===== config.mk =====
export PLATFORM = asap7
export DESIGN_NAME = pulse_cmd_sched
export DESIGN_NICKNAME = d
export VERILOG_FILES = /design/src/rtl/pulse_cmd_sched.sv
export SDC_FILE = /design/constraint.sdc
export NUM_CORES = 1
export LEC_CHECK = 0
export BUFFER_PORTS_ARGS = -buffer_cell BUFx4_ASAP7_75t_R
export CORE_ASPECT_RATIO = 2
export CORE_MARGIN = 1.5
export CORE_UTILIZATION = 30
export CORNER = BC
export DETAILED_ROUTE_END_ITERATION = 8
export PLACE_DENSITY = 0.49
export SLEW_MARGIN = 20
export SYNTH_ARGS = -nofsm -noshare
export SYNTH_HDL_FRONTEND = slang
export SYNTH_SLANG_ARGS = --single-unit

===== constraint.sdc =====
# times in ps, capacitances in fF
create_clock -name clk -period 400 [get_ports clk]
set_input_delay 80 -clock clk [delete_from_list [all_inputs] [get_ports clk]]
set_output_delay 80 -clock clk [all_outputs]
set_load 1 [all_outputs]

===== src/rtl/pulse_cmd_sched.sv =====
// pulse_cmd_sched: merges host commands and an internal delay-sweep sequencer
// onto the pulse generator's 32-bit command FIFO write port.
// Word layout: [31:24] opcode, [23:8] coarse delay, [7:0] fine delay.
// Optional build macro HOST_LOCK_EN: when defined, host words are held off
// while a sweep is active so the calibration pattern lands contiguously.
//
// state     | meaning
// S_IDLE    | no sweep; waiting for sweep_start
// S_RST_CLK | requesting the clock-reset word (0x00000000)
// S_SET_PER | requesting the set-period word {0x02, period}
// S_PULSE   | requesting send_pulse words over the coarse x fine grid
// S_DONE    | one-cycle sweep_done pulse, then back to idle
module pulse_cmd_sched #(
    parameter int FINE_MAX = 15,
    parameter int REPEAT   = 1
) (
    input  logic        clk,
    input  logic        rst,
    input  logic        host_cmd_valid,
    input  logic [31:0] host_cmd_data,
    output logic        host_cmd_ready,
    input  logic        sweep_start,
    input  logic        sweep_abort,
    input  logic [23:0] sweep_period,
    input  logic [15:0] sweep_coarse_start,
    input  logic [15:0] sweep_coarse_end,
    output logic        sweep_busy,
    output logic        sweep_done,
    input  logic        fifo_full,
    output logic        fifo_wr_en,
    output logic [31:0] fifo_wr_data
);

    typedef enum logic [2:0] {
        S_IDLE    = 3'd0,
        S_RST_CLK = 3'd1,
        S_SET_PER = 3'd2,
        S_PULSE   = 3'd3,
        S_DONE    = 3'd4
    } state_t;

    localparam logic [7:0] FINE_LAST = 8'(FINE_MAX);
    localparam logic [7:0] REP_LAST  = 8'(REPEAT - 1);

    localparam logic [7:0] OP_RST_CLK = 8'h00;
    localparam logic [7:0] OP_PULSE   = 8'h01;
    localparam logic [7:0] OP_SET_PER = 8'h02;

    state_t      state_q, state_d;
    logic [23:0] period_q, period_d;
    logic [15:0] coarse_end_q, coarse_end_d;
    // One extra bit so the end compare never sees a wrapped counter.
    logic [16:0] coarse_cnt_q, coarse_cnt_d;
    logic [7:0]  fine_cnt_q, fine_cnt_d;
    logic [7:0]  rep_cnt_q, rep_cnt_d;
    // 1 = sweep owned the last write; reset value lets the host win first.
    logic        last_grant_sweep_q, last_grant_sweep_d;

    logic        host_req;
    logic        sweep_req;
    logic        grant_host;
    logic        grant_sweep;
    logic        sweep_wr;
    logic [31:0] sweep_word;

    // Request generation, arbitration and the zero-latency write path.
    always_comb begin
        sweep_busy = (state_q != S_IDLE);
        sweep_done = (state_q == S_DONE);
`ifdef HOST_LOCK_EN
        host_req   = host_cmd_valid & ~sweep_busy;
`else
        host_req   = host_cmd_valid;
`endif
        sweep_req  = (state_q == S_RST_CLK) || (state_q == S_SET_PER) ||
                     (state_q == S_PULSE);

        sweep_word = 32'h0;
        case (state_q)
            S_RST_CLK: sweep_word = {OP_RST_CLK, 24'h0};
            S_SET_PER: sweep_word = {OP_SET_PER, period_q};
            S_PULSE:   sweep_word = {OP_PULSE, coarse_cnt_q[15:0], fine_cnt_q};
            default:   sweep_word = 32'h0;
        endcase

        grant_host  = host_req & (~sweep_req | last_grant_sweep_q);
        grant_sweep = sweep_req & ~grant_host;

        // rst gates the write path so outputs drop immediately on assertion,
        // even with a host word pending.
        fifo_wr_en     = ~fifo_full & ~rst & (host_req | sweep_req);
        fifo_wr_data   = 32'h0;
        if (fifo_wr_en) begin
            fifo_wr_data = grant_host ? host_cmd_data : sweep_word;
        end
        host_cmd_ready = fifo_wr_en & grant_host;
        sweep_wr       = fifo_wr_en & grant_sweep;

        last_grant_sweep_d = fifo_wr_en ? grant_sweep : last_grant_sweep_q;
    end

    // Sweep sequencer next-state and counter updates.
    always_comb begin
        state_d      = state_q;
        period_d     = period_q;
        coarse_end_d = coarse_end_q;
        coarse_cnt_d = coarse_cnt_q;
        fine_cnt_d   = fine_cnt_q;
        rep_cnt_d    = rep_cnt_q;

        case (state_q)
            S_IDLE: begin
                if (sweep_start && !sweep_abort) begin
                    period_d     = sweep_period;
                    coarse_end_d = sweep_coarse_end;
                    coarse_cnt_d = {1'b0, sweep_coarse_start};
                    fine_cnt_d   = 8'd0;
                    rep_cnt_d    = 8'd0;
                    state_d      = S_RST_CLK;
                end
            end
            S_RST_CLK: begin
                if (sweep_wr) begin
                    state_d = S_SET_PER;
                end
            end
            S_SET_PER: begin
                // coarse_cnt still holds the start value here.
                if (sweep_wr) begin
                    state_d = ({1'b0, coarse_end_q} >= coarse_cnt_q) ? S_PULSE : S_DONE;
                end
            end
            S_PULSE: begin
                if (sweep_wr) begin
                    if (rep_cnt_q == REP_LAST) begin
                        rep_cnt_d = 8'd0;
                        if (fine_cnt_q == FINE_LAST) begin
                            fine_cnt_d = 8'd0;
                            if (coarse_cnt_q == {1'b0, coarse_end_q}) begin
                                state_d = S_DONE;
                            end else begin
                                coarse_cnt_d = coarse_cnt_q + 17'd1;
                            end
                        end else begin
                            fine_cnt_d = fine_cnt_q + 8'd1;
                        end
                    end else begin
                        rep_cnt_d = rep_cnt_q + 8'd1;
                    end
                end
            end
            S_DONE: begin
                state_d = S_IDLE;
            end
            default: begin
                state_d = S_IDLE;
            end
        endcase

        // A word granted this cycle still goes out; only the follow-on stops.
        if (sweep_abort && (state_q != S_IDLE)) begin
            state_d = S_IDLE;
        end
    end

    // State and counter registers.
    always_ff @(posedge clk or posedge rst) begin
        if (rst) begin
            state_q            <= S_IDLE;
            period_q           <= 24'h0;
            coarse_end_q       <= 16'h0;
            coarse_cnt_q       <= 17'h0;
            fine_cnt_q         <= 8'h0;
            rep_cnt_q          <= 8'h0;
            last_grant_sweep_q <= 1'b1;
        end else begin
            state_q            <= state_d;
            period_q           <= period_d;
            coarse_end_q       <= coarse_end_d;
            coarse_cnt_q       <= coarse_cnt_d;
            fine_cnt_q         <= fine_cnt_d;
            rep_cnt_q          <= rep_cnt_d;
            last_grant_sweep_q <= last_grant_sweep_d;
        end
    end

endmodule


==> results.txt, run 1 <==
The H-tree was split into 3 levels. In this run, CTS created clock tree buffers numbering 9. The layout has 1,268 filler cells.

Clock-pin slew was measured on the worst setup and hold paths at 13 ps. The number of different library cells used by synthesis comes to 42. The clock passes through at most 2 buffers. Number of I/O port buffers: 129. Cells fill 39.1% of the core in the end. The synthesized area divided by synthesized cell count works out to 0.141 um2. STA classifies the critical path endpoint as a primary output. After detailed placement, the total cell area comes to 94.0 um2. Worst voltage drop across the vdd grid: 5.97 mV. Across all layers, the routed design uses 5,817 vias.

In this run, the number of DRC markers left after iteration 0 of detailed routing was 107. Internal power comes to 1.08 mW. Source of the critical timing path: state_q[2]. The mapped netlist covers 75.0 um2. The flow ran to the end, and the final reports show no timing, DRC or antenna violations. In this run the static leakage power is 52.9 nW. The clock arrives with 2.64 ps of skew. TritonCTS built the clock tree. For the pin with the worst max-slew slack, the measured transition is 162 ps. After detailed routing, the total wire length is 2120 um. Data on the critical path arrives at its endpoint at 292 ps. With fillers left out, the area of the finished cells amounts to 96.2 um2.

The sequential fraction of design power was 35.3%; the starting utilization of the core area was 30.4%. Share of total power in the clock network: 13.9%. The tools report the total global-route track usage as 7.24%. In this run the post-CTS setup repair buffer count came out at 0. The number of hold buffers added after CTS was 0. The worst setup path is launched from a register. The top-level port count was 130. The class of the tightest hold or removal check is register to register. After detailed routing, the average wire length per cell comes to 2.39 um. After detailed routing, the number of vias per cell comes to 6.57.

The count of max-cap constraint violations is 0, and the global-route congestion overflow total is 0. Routability-driven placement finished with a final weighted congestion of 0.522. For this run, the top clock speed supported by timing is 2690 MHz. The logs give 1 for the total of warnings raised by yosys and 246 um2 for the area of the core.

For the finished layout, the period the worst path requires is 372 ps. The tools report the number of setup violations in the final report as 0. The setup path with the least slack is of type register to primary output.

The horizontal die dimension was 14.2 um; the net total in the final layout was 811. Setup TNS after final layout: 0 ps. In this run the power spent charging and discharging nets is 0.689 mW.

On the final layout, the worst hold slack is 41.0 ps. The tools report the clock root buffer as BUFx8. The most used flip-flop cell after synthesis is DFFASRHQNx1.

The via count of the first global-routing pass is 5,568, and the final-report max-slew violation count is 0. The area growth from synthesis to layout is 28.3%. The worst register-to-register path begins at state_q[2]. The worst pin sits at a relative slew slack of 49.5%. The logs give 360 um2 for the die area and 82 for the row count. Post-CTS repair changed the size of 0 cells.

The fraction of layout instances using a drive strength above 1 is 46.6%. At the worst endpoint, the required time is 320 ps. After technology mapping, the gate count stands at 533. The CTS sink count is 77, and the combinational group share of total power is 50.7%.

Of the total power, the share spent switching nets is 38.9%. After synthesis the netlist holds a flip-flop and latch count of 77. The tools report the number of failing hold endpoints at the final stage as 0. The worst hold path begins at rep_cnt_q[7]. The count of nets left with antenna violations once routing finished came out at 0. Of all nets on the critical path, the largest fanout is 21. The number of search-and-repair iterations in the first detailed-routing pass is 4, and the share of synthesized flip-flops with an asynchronous set or reset is 100%. At the later pin of the worst-skew pair, clock insertion delay measures 43 ps. Entering global routing, the biggest net connects 94 pins. The number of antenna diodes in the final layout is 0. The die span in y came out at 25.4 um. After legalization and detailed placement, the total HPWL measured 1620 um. Setup repair after global routing left no endpoint under its margin.

The sequential cell area fraction in the yosys report is 38.9%, and the share of the cycle needed by the critical path after routing is 93.1%. The total power per unit cell area is 18,400 mW/mm2, and the DRC violation count after routing is 0. The first global-routing pass estimated 3200 um of wire.
## path summary, 6_finish.rpt
kind | to | slack (ps) | depth (start not counted)
worst max-delay path | fifo_wr_data[12] | 28 | 6
worst min-delay path | rep_cnt_q[7] | 41 | 1
worst max register to register | coarse_cnt_q[0] | 83 | 6
worst min register to register | rep_cnt_q[7] | 41 | 1
max in group asynchronous | coarse_end_q[7] | 254 | 3
min in group asynchronous | period_q[2] | 65 | 2
## layout make-up
cell class                      instances  area [um2]  area share [%]
Clock buffer                           12        2.06            2.14
Clock inverter                          3       0.233           0.242
Inverter                               36        1.60            1.67
Multi-Input combinational cell        376        40.8            42.4
Sequential cell                        77        29.2            30.3
Tap cell                              164        4.78            4.97
Tie cell                               77        3.37            3.50
Timing Repair Buffer                  140        14.2            14.8
## layout by cell type (no fill, tap or decap), types with 5 or more instances in the layout
cell           n
BUFx4        129
DFFASRHQNx1   77
TIEHIx1       77
OA21x2        57
NAND2x1       49
OR2x2         37
INVx1         34
OA211x2       29
OAI22x1       26
AO21x1        21
OR3x1         20
OAI21x1       18
XNOR2x2       17
AND3x1        16
AND2x2        16
BUFx8         10
BUFx3          9
AOI22x1        8
AND4x1         7
OR4x1          7
AOI21x1        6
NOR2x1         5
AO221x1        5
## flip-flops by register name (all words and copies together) (netlist names)
name,cells
coarse_cnt_q,17
last_grant_sweep_q,1
rep_cnt_q,8
state_q,3
coarse_end_q,16
fine_cnt_q,8
period_q,24
## cell usage after synthesis (3+ instances only)
cell / count / area share (%)
DFFASRHQNx1: 77 / 39
AO21x1: 21 / 2.4
AO22x1: 3 / 0.52
XNOR2x2: 17 / 3.6
NAND2x1: 49 / 5.7
XOR2x2: 4 / 0.86
AOI21x1: 6 / 0.93
AND4x1: 7 / 0.95
INVx1: 35 / 2.0
OA21x2: 57 / 7.8
OAI22x1: 26 / 5.1
OR2x2: 37 / 4.3
OA22x2: 4 / 0.78
NOR2x1: 5 / 0.58
OR4x1: 8 / 1.1
BUFx6f: 3 / 0.58
OA211x2: 29 / 4.5
AND3x1: 16 / 1.9
AOI22x1: 8 / 1.6
AND2x2: 16 / 1.9
OR3x1: 20 / 2.3
AO221x1: 5 / 0.97
MAJx2: 3 / 0.52
BUFx2: 38 / 3.7
OAI21x1: 18 / 2.8
## layer usage
layer	global-route usage (%)	vias up	routed length (um)
M3	15.7	305	1120
M6	0	0	0
M2	14.0	3262	731
M1	-	2171	-
M5	2.64	0	105
M7	0	-	0
M4	2.74	79	165
## cells by family after synthesis
| group | synth area share, % |
|---|---|
| other | 0.0583 |
| xor gates and xnor gates | 4.49 |
| buffers and inverters | 6.67 |
| and+or+nand+nor | 20.3 |
| DFF | 38.9 |
| AOI/OAI and AO/OA | 29.0 |
| adders and majority gates | 0.525 |
## critical path, cell delays in order, from the launching register on
cell         delay [ps]
DFFASRHQNx1          61
INVx1                24
OR3x1                54
BUFx3                42
OAI22x1              17
OA211x2              22
BUFx4                18
## power by group through the flow
| stage | clock (mW) | sequential (mW) | combinational [mW] |
|---|---|---|---|
| final | 0.247 | 0.626 | 0.899 |
| after detailed placement | 0 | 0.634 | 0.899 |
| after floorplan | 0 | 0.562 | 0.821 |
| after global routing | 0.259 | 0.639 | 0.940 |
| after global placement | 0 | 0.634 | 0.893 |
| after CTS | 0.251 | 0.628 | 0.904 |
## per-stage QoR
| stage | worst slack [ps] | total power [mW] | instances |
|---|---|---|---|
| after floorplan | 94.4 | 1.38 | 609 |
| after CTS | 27.6 | 1.78 | 885 |
| after global routing | 17.2 | 1.84 | 885 |
| final | 27.7 | 1.77 | 885 |
| after global placement | 75.1 | 1.53 | 870 |
| after detailed placement | 72.7 | 1.53 | 870 |
Note: power is estimated with default switching activity, not from simulation.
==> run 2, diff against run 1 <==
--- a/config.mk
+++ b/config.mk
@@ -6,12 +6,14 @@
 export NUM_CORES = 1
 export LEC_CHECK = 0
 export BUFFER_PORTS_ARGS = -buffer_cell BUFx4_ASAP7_75t_R
+export CELL_PAD_IN_SITES_DETAIL_PLACEMENT = 2
+export CELL_PAD_IN_SITES_GLOBAL_PLACEMENT = 2
 export CORE_ASPECT_RATIO = 2
 export CORE_MARGIN = 1.5
 export CORE_UTILIZATION = 30
 export CORNER = BC
 export DETAILED_ROUTE_END_ITERATION = 8
-export PLACE_DENSITY = 0.49
+export PLACE_DENSITY = 0.68
 export SLEW_MARGIN = 20
 export SYNTH_ARGS = -nofsm -noshare
 export SYNTH_HDL_FRONTEND = slang
==> run 2 against run 1 <==
  * Critical path depth unchanged
  * Register-to-register slack worse by 8 ps
  * Setup slack improved by 4.6 ps
  * Power is 1.2% higher
  * Non-clock buffer count unchanged
  * Maximum frequency up 1.3%
  * Highest routed layer unchanged
  * Hold slack gained 0.94 ps
  * First-iteration DRC count fell by 21%
  * Largest cell class unchanged
  * Clock skew up 0.41 ps
  * Sequential cell count unchanged
  * Cell count up 0.11%
  * Sequential power barely moved
==> results.txt, run 2 (synthesis gave the netlist of run 1 again) <==
For this run, the slowest stage of the critical path takes 64 ps. Clock-pin slew was measured on the worst setup and hold paths at 13 ps. Dividing the detail-routed via count by the number of cells gives 6.47. The logs give 0 for the global-route congestion overflow total and 2 for the number of search-and-repair iterations in the first detailed-routing pass. The count of max-cap constraint violations was 0; the number of failing hold endpoints at the final stage was 0. In this run the most critical hold path is launched from rep_cnt_q[7].

After clock tree synthesis, the flow added hold-fix buffers numbering 0. After layout, the worst setup slack is 32.3 ps. The clock network latency to the later pin of the worst-skew pair is 44 ps. The worst-case IR drop observed on VDD is 6.52 mV.

Buffers inserted during clock tree synthesis total 9. For the maximum number of pins on one net before global-route repair, the log shows 94. Between clock sinks in the finished design, the worst skew comes to 3.05 ps.

Global routing used 7.67% of the available tracks. The tightest min-delay check is of the register to register type. The tools report the routed via count as 5,728. The total wire length came out at 2220 um.

The number of antenna diodes in the final layout is 0. Cell class contributing the biggest share of worst-path delay: buffers and inverters. The library cell used most frequently in the layout, excluding fill and tap cells, is BUFx4. Clock tree synthesis found a total of 77 sinks. In this run the power density over the cells is 18,500 mW/mm2. The die covers 360 um2. The final-report max-slew violation count was 0. The via count of the first global-routing pass is 5,955, and the register-to-register setup slack is 75 ps. After clock tree synthesis, the setup repair step added 0 buffers.

The routed length per placed instance works out to 2.50 um. The end of the worst register-to-register path was coarse_cnt_q[0]. The critical path runs through a total of 6 cells.

In the final routing, the length of wire on M2 measures 751 um. The synthesis-to-finish area growth is 29.1%, and the endpoint required time on the critical path is 320 ps. The register with the most flip-flops in the layout has 24 of them. The worst setup path is launched from a register. Once detailed placement completed, the half-perimeter wirelength came to 1710 um.

The critical path contains buffers and inverters numbering 3 combined. The largest individual stage delay along the critical path comes from the cell DFFASRHQNx1. The tools report the clock root buffer as BUFx8. The transition time at the pin with the least slew margin works out to 153 ps.

The critical path goes through INVx1 -> OR3x1 -> BUFx3 -> OAI22x1 -> OA211x2 -> BUFx4. For the DRC violation count after routing, the log shows 0. Once placement finished, the instance area stood at 94.1 um2.

After routing the design area is 96.8 um2. The end-of-flow core utilization was 39.3%; the number of gates given a new drive strength after cts was 0. The first global-routing pass estimated 3370 um of wire. Total M4 wirelength after detailed routing: 133 um. The analysis attributes to cell leakage a power of 53.4 nW. The count of routing violations after the opening detailed-route iteration is 85. The horizontal die dimension is 14.2 um.

The run gives 0.524 as the final weighted congestion in routability-driven placement. The largest registers in the layout are period_q: 24 flops, coarse_cnt_q: 17 flops, coarse_end_q: 16 flops. The top cell types in the final layout, fill and taps aside, are 129 x BUFx4, 77 x DFFASRHQNx1, 77 x TIEHIx1. After floorplanning, the core was sized to cover 246 um2.

The minimum clock period works out to 368 ps. The top-level port count is 130, and the achievable frequency is 2720 MHz. The count of nets left with antenna violations once routing finished came out at 0. Number of setup violations in the final report: 0. The final critical path takes up 91.9% of the cycle.

Relative max-transition margin: 52.1%. The register name with the most flops is period_q. The endpoint of the worst hold path is rep_cnt_q[7].

In this run the tool buffered the top-level ports with 129 buffer cells. Measured along the y axis, the die boundary spans 25.4 um. TritonCTS built the clock tree.

The flow ran to the end, and the final reports show no timing, DRC or antenna violations. Measured in cells, the most critical reg-to-reg path has a length of 7. The net total in the final layout came out at 811. Setup repair after global routing left no endpoint under its margin. Once the floorplan was initialized, standard cells occupied 30.4% of the core.

The tools report the overall power consumption as 1.79 mW. The post-route netlist has 46.7% of its cells at a drive strength greater than 1. Depth of the CTS H-tree: 3. The endpoint type of the worst setup path was a primary output. The M3 wire length came out at 1220 um.

The minimum setup slack after placement came out at 76.3 ps. Row generation in the floorplan step produced 82 rows. In this run the critical register-to-register path is launched from state_q[2]. Start-to-end type of the worst setup path: register to primary output. The tools report the maximum root-to-sink buffer count as 2. At the worst endpoint, the arrival time is 288 ps.

The depth of the worst hold-timing path works out to 1. Adding up every negative setup slack in the final design gives 0 ps. The critical-path maximum fanout is 11.
run 2: power breakdown:
| group | total [mW] | internal (mW) | switching, mW |
|---|---|---|---|
| registers | 0.623 | 0.444 | 0.178 |
| clock network | 0.268 | 0.144 | 0.124 |
| logic | 0.902 | 0.503 | 0.399 |
| total | 1.79 | 1.09 | 0.701 |
run 2: metrics by stage:
| step | std cells | hold slack (ps) |
|---|---|---|
| floorplan | 609 | 39.1 |
| global placement | 870 | 40.1 |
| detailed placement | 870 | 42.6 |
| CTS | 886 | 42.8 |
| global route | 886 | 43.7 |
| finish | 886 | 42.0 |
run 2: how the worst max path moves through the flow:
stage,start,end,slack [ps]
2_1_floorplan,state_q[2],fifo_wr_data[10],94
6_report,state_q[2],fifo_wr_data[7],32
3_5_place_dp,rst,fifo_wr_data[12],76
3_3_place_gp,rst,fifo_wr_data[12],77
5_1_grt,state_q[2],fifo_wr_data[7],22
4_1_cts,state_q[2],fifo_wr_data[7],30
run 2: final cells by class:
class,instances,area (um2)
fillers,1465,149
multi-input cells,376,40.8
flip-flops and latches,77,29.2
repair buffers,140,14.4
well taps,164,4.78
tie cells,77,3.37
clock buffers,11,2.04
inverters,36,1.60
clock inverters,5,0.685
run 2: routing by layer:
| metal | track usage, % | vias to the layer above | part of all wire (%) |
|---|---|---|---|
| M7 | 0 | - | 0 |
| M6 | 0 | 0 | 0 |
| M5 | 3.13 | 0 | 5.3 |
| M4 | 2.57 | 90 | 6.0 |
| M3 | 17.3 | 215 | 55 |
| M2 | 13.9 | 3251 | 34 |
| M1 | - | 2172 | - |
run 2: worst reg2reg max path, stage by stage (launching register included):
cell	delay [ps]
DFFASRHQNx1	64
INVx1	28
OR3x1	35
BUFx6f	29
OA31x2	37
AO21x1	49
INVx2	41
OA211x2	29
==> run 3, diff against run 2 <==
==> constraint.sdc (replaced) <==
# times in ps, capacitances in fF
create_clock -name clk -period 364 [get_ports clk]
set_input_delay 72.8 -clock clk [delete_from_list [all_inputs] [get_ports clk]]
set_output_delay 72.8 -clock clk [all_outputs]
set_load 1 [all_outputs]
==> run 3 against run 2 <==
  * Register-to-register slack lost 9 ps
  * Power is 12% higher
  * Die area stayed put
  * Non-clock buffer count is 2 higher
  * Sequential power rose by 9.6%
  * Cell count rose by 0.23%
  * Final area increased by 0.24%
  * Critical path type unchanged
  * Critical endpoint is now fifo_wr_data[8]
  * Largest cell class unchanged
  * Highest routed layer unchanged
==> results.txt, run 3 (synthesis gave the netlist of run 1 again) <==
Across every metal layer, demand over resource in global routing totals 7.63%. The register with the most flip-flops in the final layout is period_q. The first global-routing pass estimated 3360 um of wire. The final-report max-slew violation count was 0; the die area was 360 um2.

The tools report the type of element launching the critical path as a register. The logs give 2.00 mW for the overall power consumption and 0 for the hold-fix buffer count after cts. The setup TNS after final layout was 0 ps; the data arrival at the endpoint of the critical path was 275 ps. The clock root buffer was BUFx8. The H-tree was split into 3 levels.

Of all nets on the critical path, the largest fanout is 19. The synthesis-to-finish area growth was 29.4%. The library cell used most frequently in the layout, excluding fill and tap cells, is BUFx4. Final weighted congestion in routability-driven placement: 0.524. The number of gates given a new drive strength after cts was 0; the post-placement cell area was 94.2 um2. Using the TritonRoute via totals, the vias-per-cell ratio works out to 6.63. Static timing analysis puts the maximum clock frequency at 2870 MHz.

The run gives 6,019 as the via count of the first global-routing pass. For the final database, setup skew stands at 3.13 ps. The worst register-to-register path has a setup slack of 66 ps.

Entering global routing, the biggest net connects 94 pins. The number of setup buffers added after CTS is 0, and the net total in the final layout is 813. The stage delay of the slowest cell on the critical path came out at 63 ps. The total overflow left after global routing is 0.

The antenna diode instance count came out at 0. The largest registers in the layout are period_q: 24 flops, coarse_cnt_q: 17 flops, coarse_end_q: 16 flops. At the worst endpoint, the required time is 291 ps.

The first detailed-routing pass ran for 2 iterations. The clock transition at the registers of the reported paths works out to 13 ps. The library cells used most frequently in the layout, excluding fill and tap cells, are 129 x BUFx4, 77 x DFFASRHQNx1, 77 x TIEHIx1. The die is 14.2 um wide.

For the worst-skew pair, the clock arrives at the later sink with an insertion delay of 43 ps. From bottom edge to top edge, the die measures 25.4 um. The critical path goes through AND2x2 -> OAI21x1 -> BUFx3 -> OR2x2 -> OA211x2 -> BUFx4.

The tools report the DRC violation count after routing as 0. The worst setup path is captured at a primary output. The number of I/O port buffers works out to 129. The tools report the CTS sink count as 77. The logs give 130 for the top-level port count and 30.4% for the starting utilization of the core area. The flip-flop count of the largest register, all copies and words added was 24; the routed length per placed instance was 2.50 um. For the maximum root-to-sink buffer count, the log shows 2. The tools report the number of failing hold endpoints at the final stage as 0. The largest individual stage delay along the critical path comes from the cell DFFASRHQNx1. TritonCTS built the clock tree.

The fraction of layout instances using a drive strength above 1 was 46.8%. The worst hold path belongs to the class register to register. The share of the cycle needed by the critical path after routing was 95.6%; the number of setup violations in the final report was 0. In this run the static leakage power is 53.9 nW. The start-to-end type of the worst setup path is register to primary output. In this run the tightest slew margin relative to its limit is 49.6%.

The routed via count is 5,891. Setup repair after global routing left no endpoint under its margin. For the number of nets with antenna violations after detailed routing, the log shows 0. Total power per unit cell area: 20,600 mW/mm2. The worst-case IR drop observed on VDD is 7.38 mV. The smallest clock period supported by the final layout is computed as 348 ps. The count of max-cap constraint violations is 0. Counting the buffers created by CTS gives 9.

The logs give 82 for the row count and 97.0 um2 for the post-route cell area. For this block, the initial DRC count from the detailed router was 56. Wires add up to 2220 um.

The HPWL after detailed placement was 1700 um. The flow ran to the end, and the final reports show no timing, DRC or antenna violations. After floorplanning, the core was sized to cover 246 um2. The transition time at the pin with the least slew margin was 161 ps.
## run 3: cell count changes in the layout (fill, tap and decap cells not counted), sizes merged
cell     previous run  this run
BUF               151       157
CKINVDC             1         0
INV                40        37
## run 3: final cells by class
class / count / area (um2)
repair buffers: 142 / 14.5
clock inverters: 1 / 0.0875
tie cells: 77 / 3.37
flip-flops and latches: 77 / 29.2
well taps: 164 / 4.78
inverters: 36 / 1.60
fillers: 1508 / 149
clock buffers: 15 / 2.70
multi-input cells: 376 / 40.8
## run 3: metal layers
metal | track usage, % | part of all wire, % | wire length [um]
M5 | 3.13 | 5.5 | 123
M2 | 13.7 | 33 | 724
M6 | 0 | 0 | 0
M4 | 2.74 | 7.1 | 159
M7 | 0 | 0 | 0
M3 | 17.2 | 55 | 1220
## run 3: power by group
part | internal [mW] | switching (mW) | leakage [nW]
Combinational | 0.557 | 0.444 | 42.4
Clock | 0.196 | 0.121 | 2.47
Sequential | 0.489 | 0.195 | 9.02
## run 3: path summary, 6_finish.rpt
check	from	end	cells past startpoint
setup / recovery	state_q[0]	fifo_wr_data[8]	6
hold reg to reg	rep_cnt_q[7]	rep_cnt_q[7]	1
max in group asynchronous	rst	last_grant_sweep_q	3
min in group asynchronous	rst	fine_cnt_q[0]	3
setup reg to reg	state_q[0]	coarse_cnt_q[0]	6
hold / removal	rep_cnt_q[7]	rep_cnt_q[7]	1
## run 3: critical path, delay by kind of cell, from the launching register on
| family | cells | cell delay, ps |
|---|---|---|
| compound gates | 2 | 67 |
| buf+inv | 2 | 50 |
| flops | 1 | 63 |
| simple gates | 2 | 47 |
## run 3: metrics by stage
step                hold slack (ps)  util [%]  setup WS [ps]  cells
floorplan                      39.1         -           65.6    609
global placement               40.7      38.3           56.4    872
detailed placement             42.2      38.3           53.2    872
CTS                            42.3      39.4           13.3    888
global route                   43.5      39.4           6.94    888
finish                         43.0      39.4           16.0    888
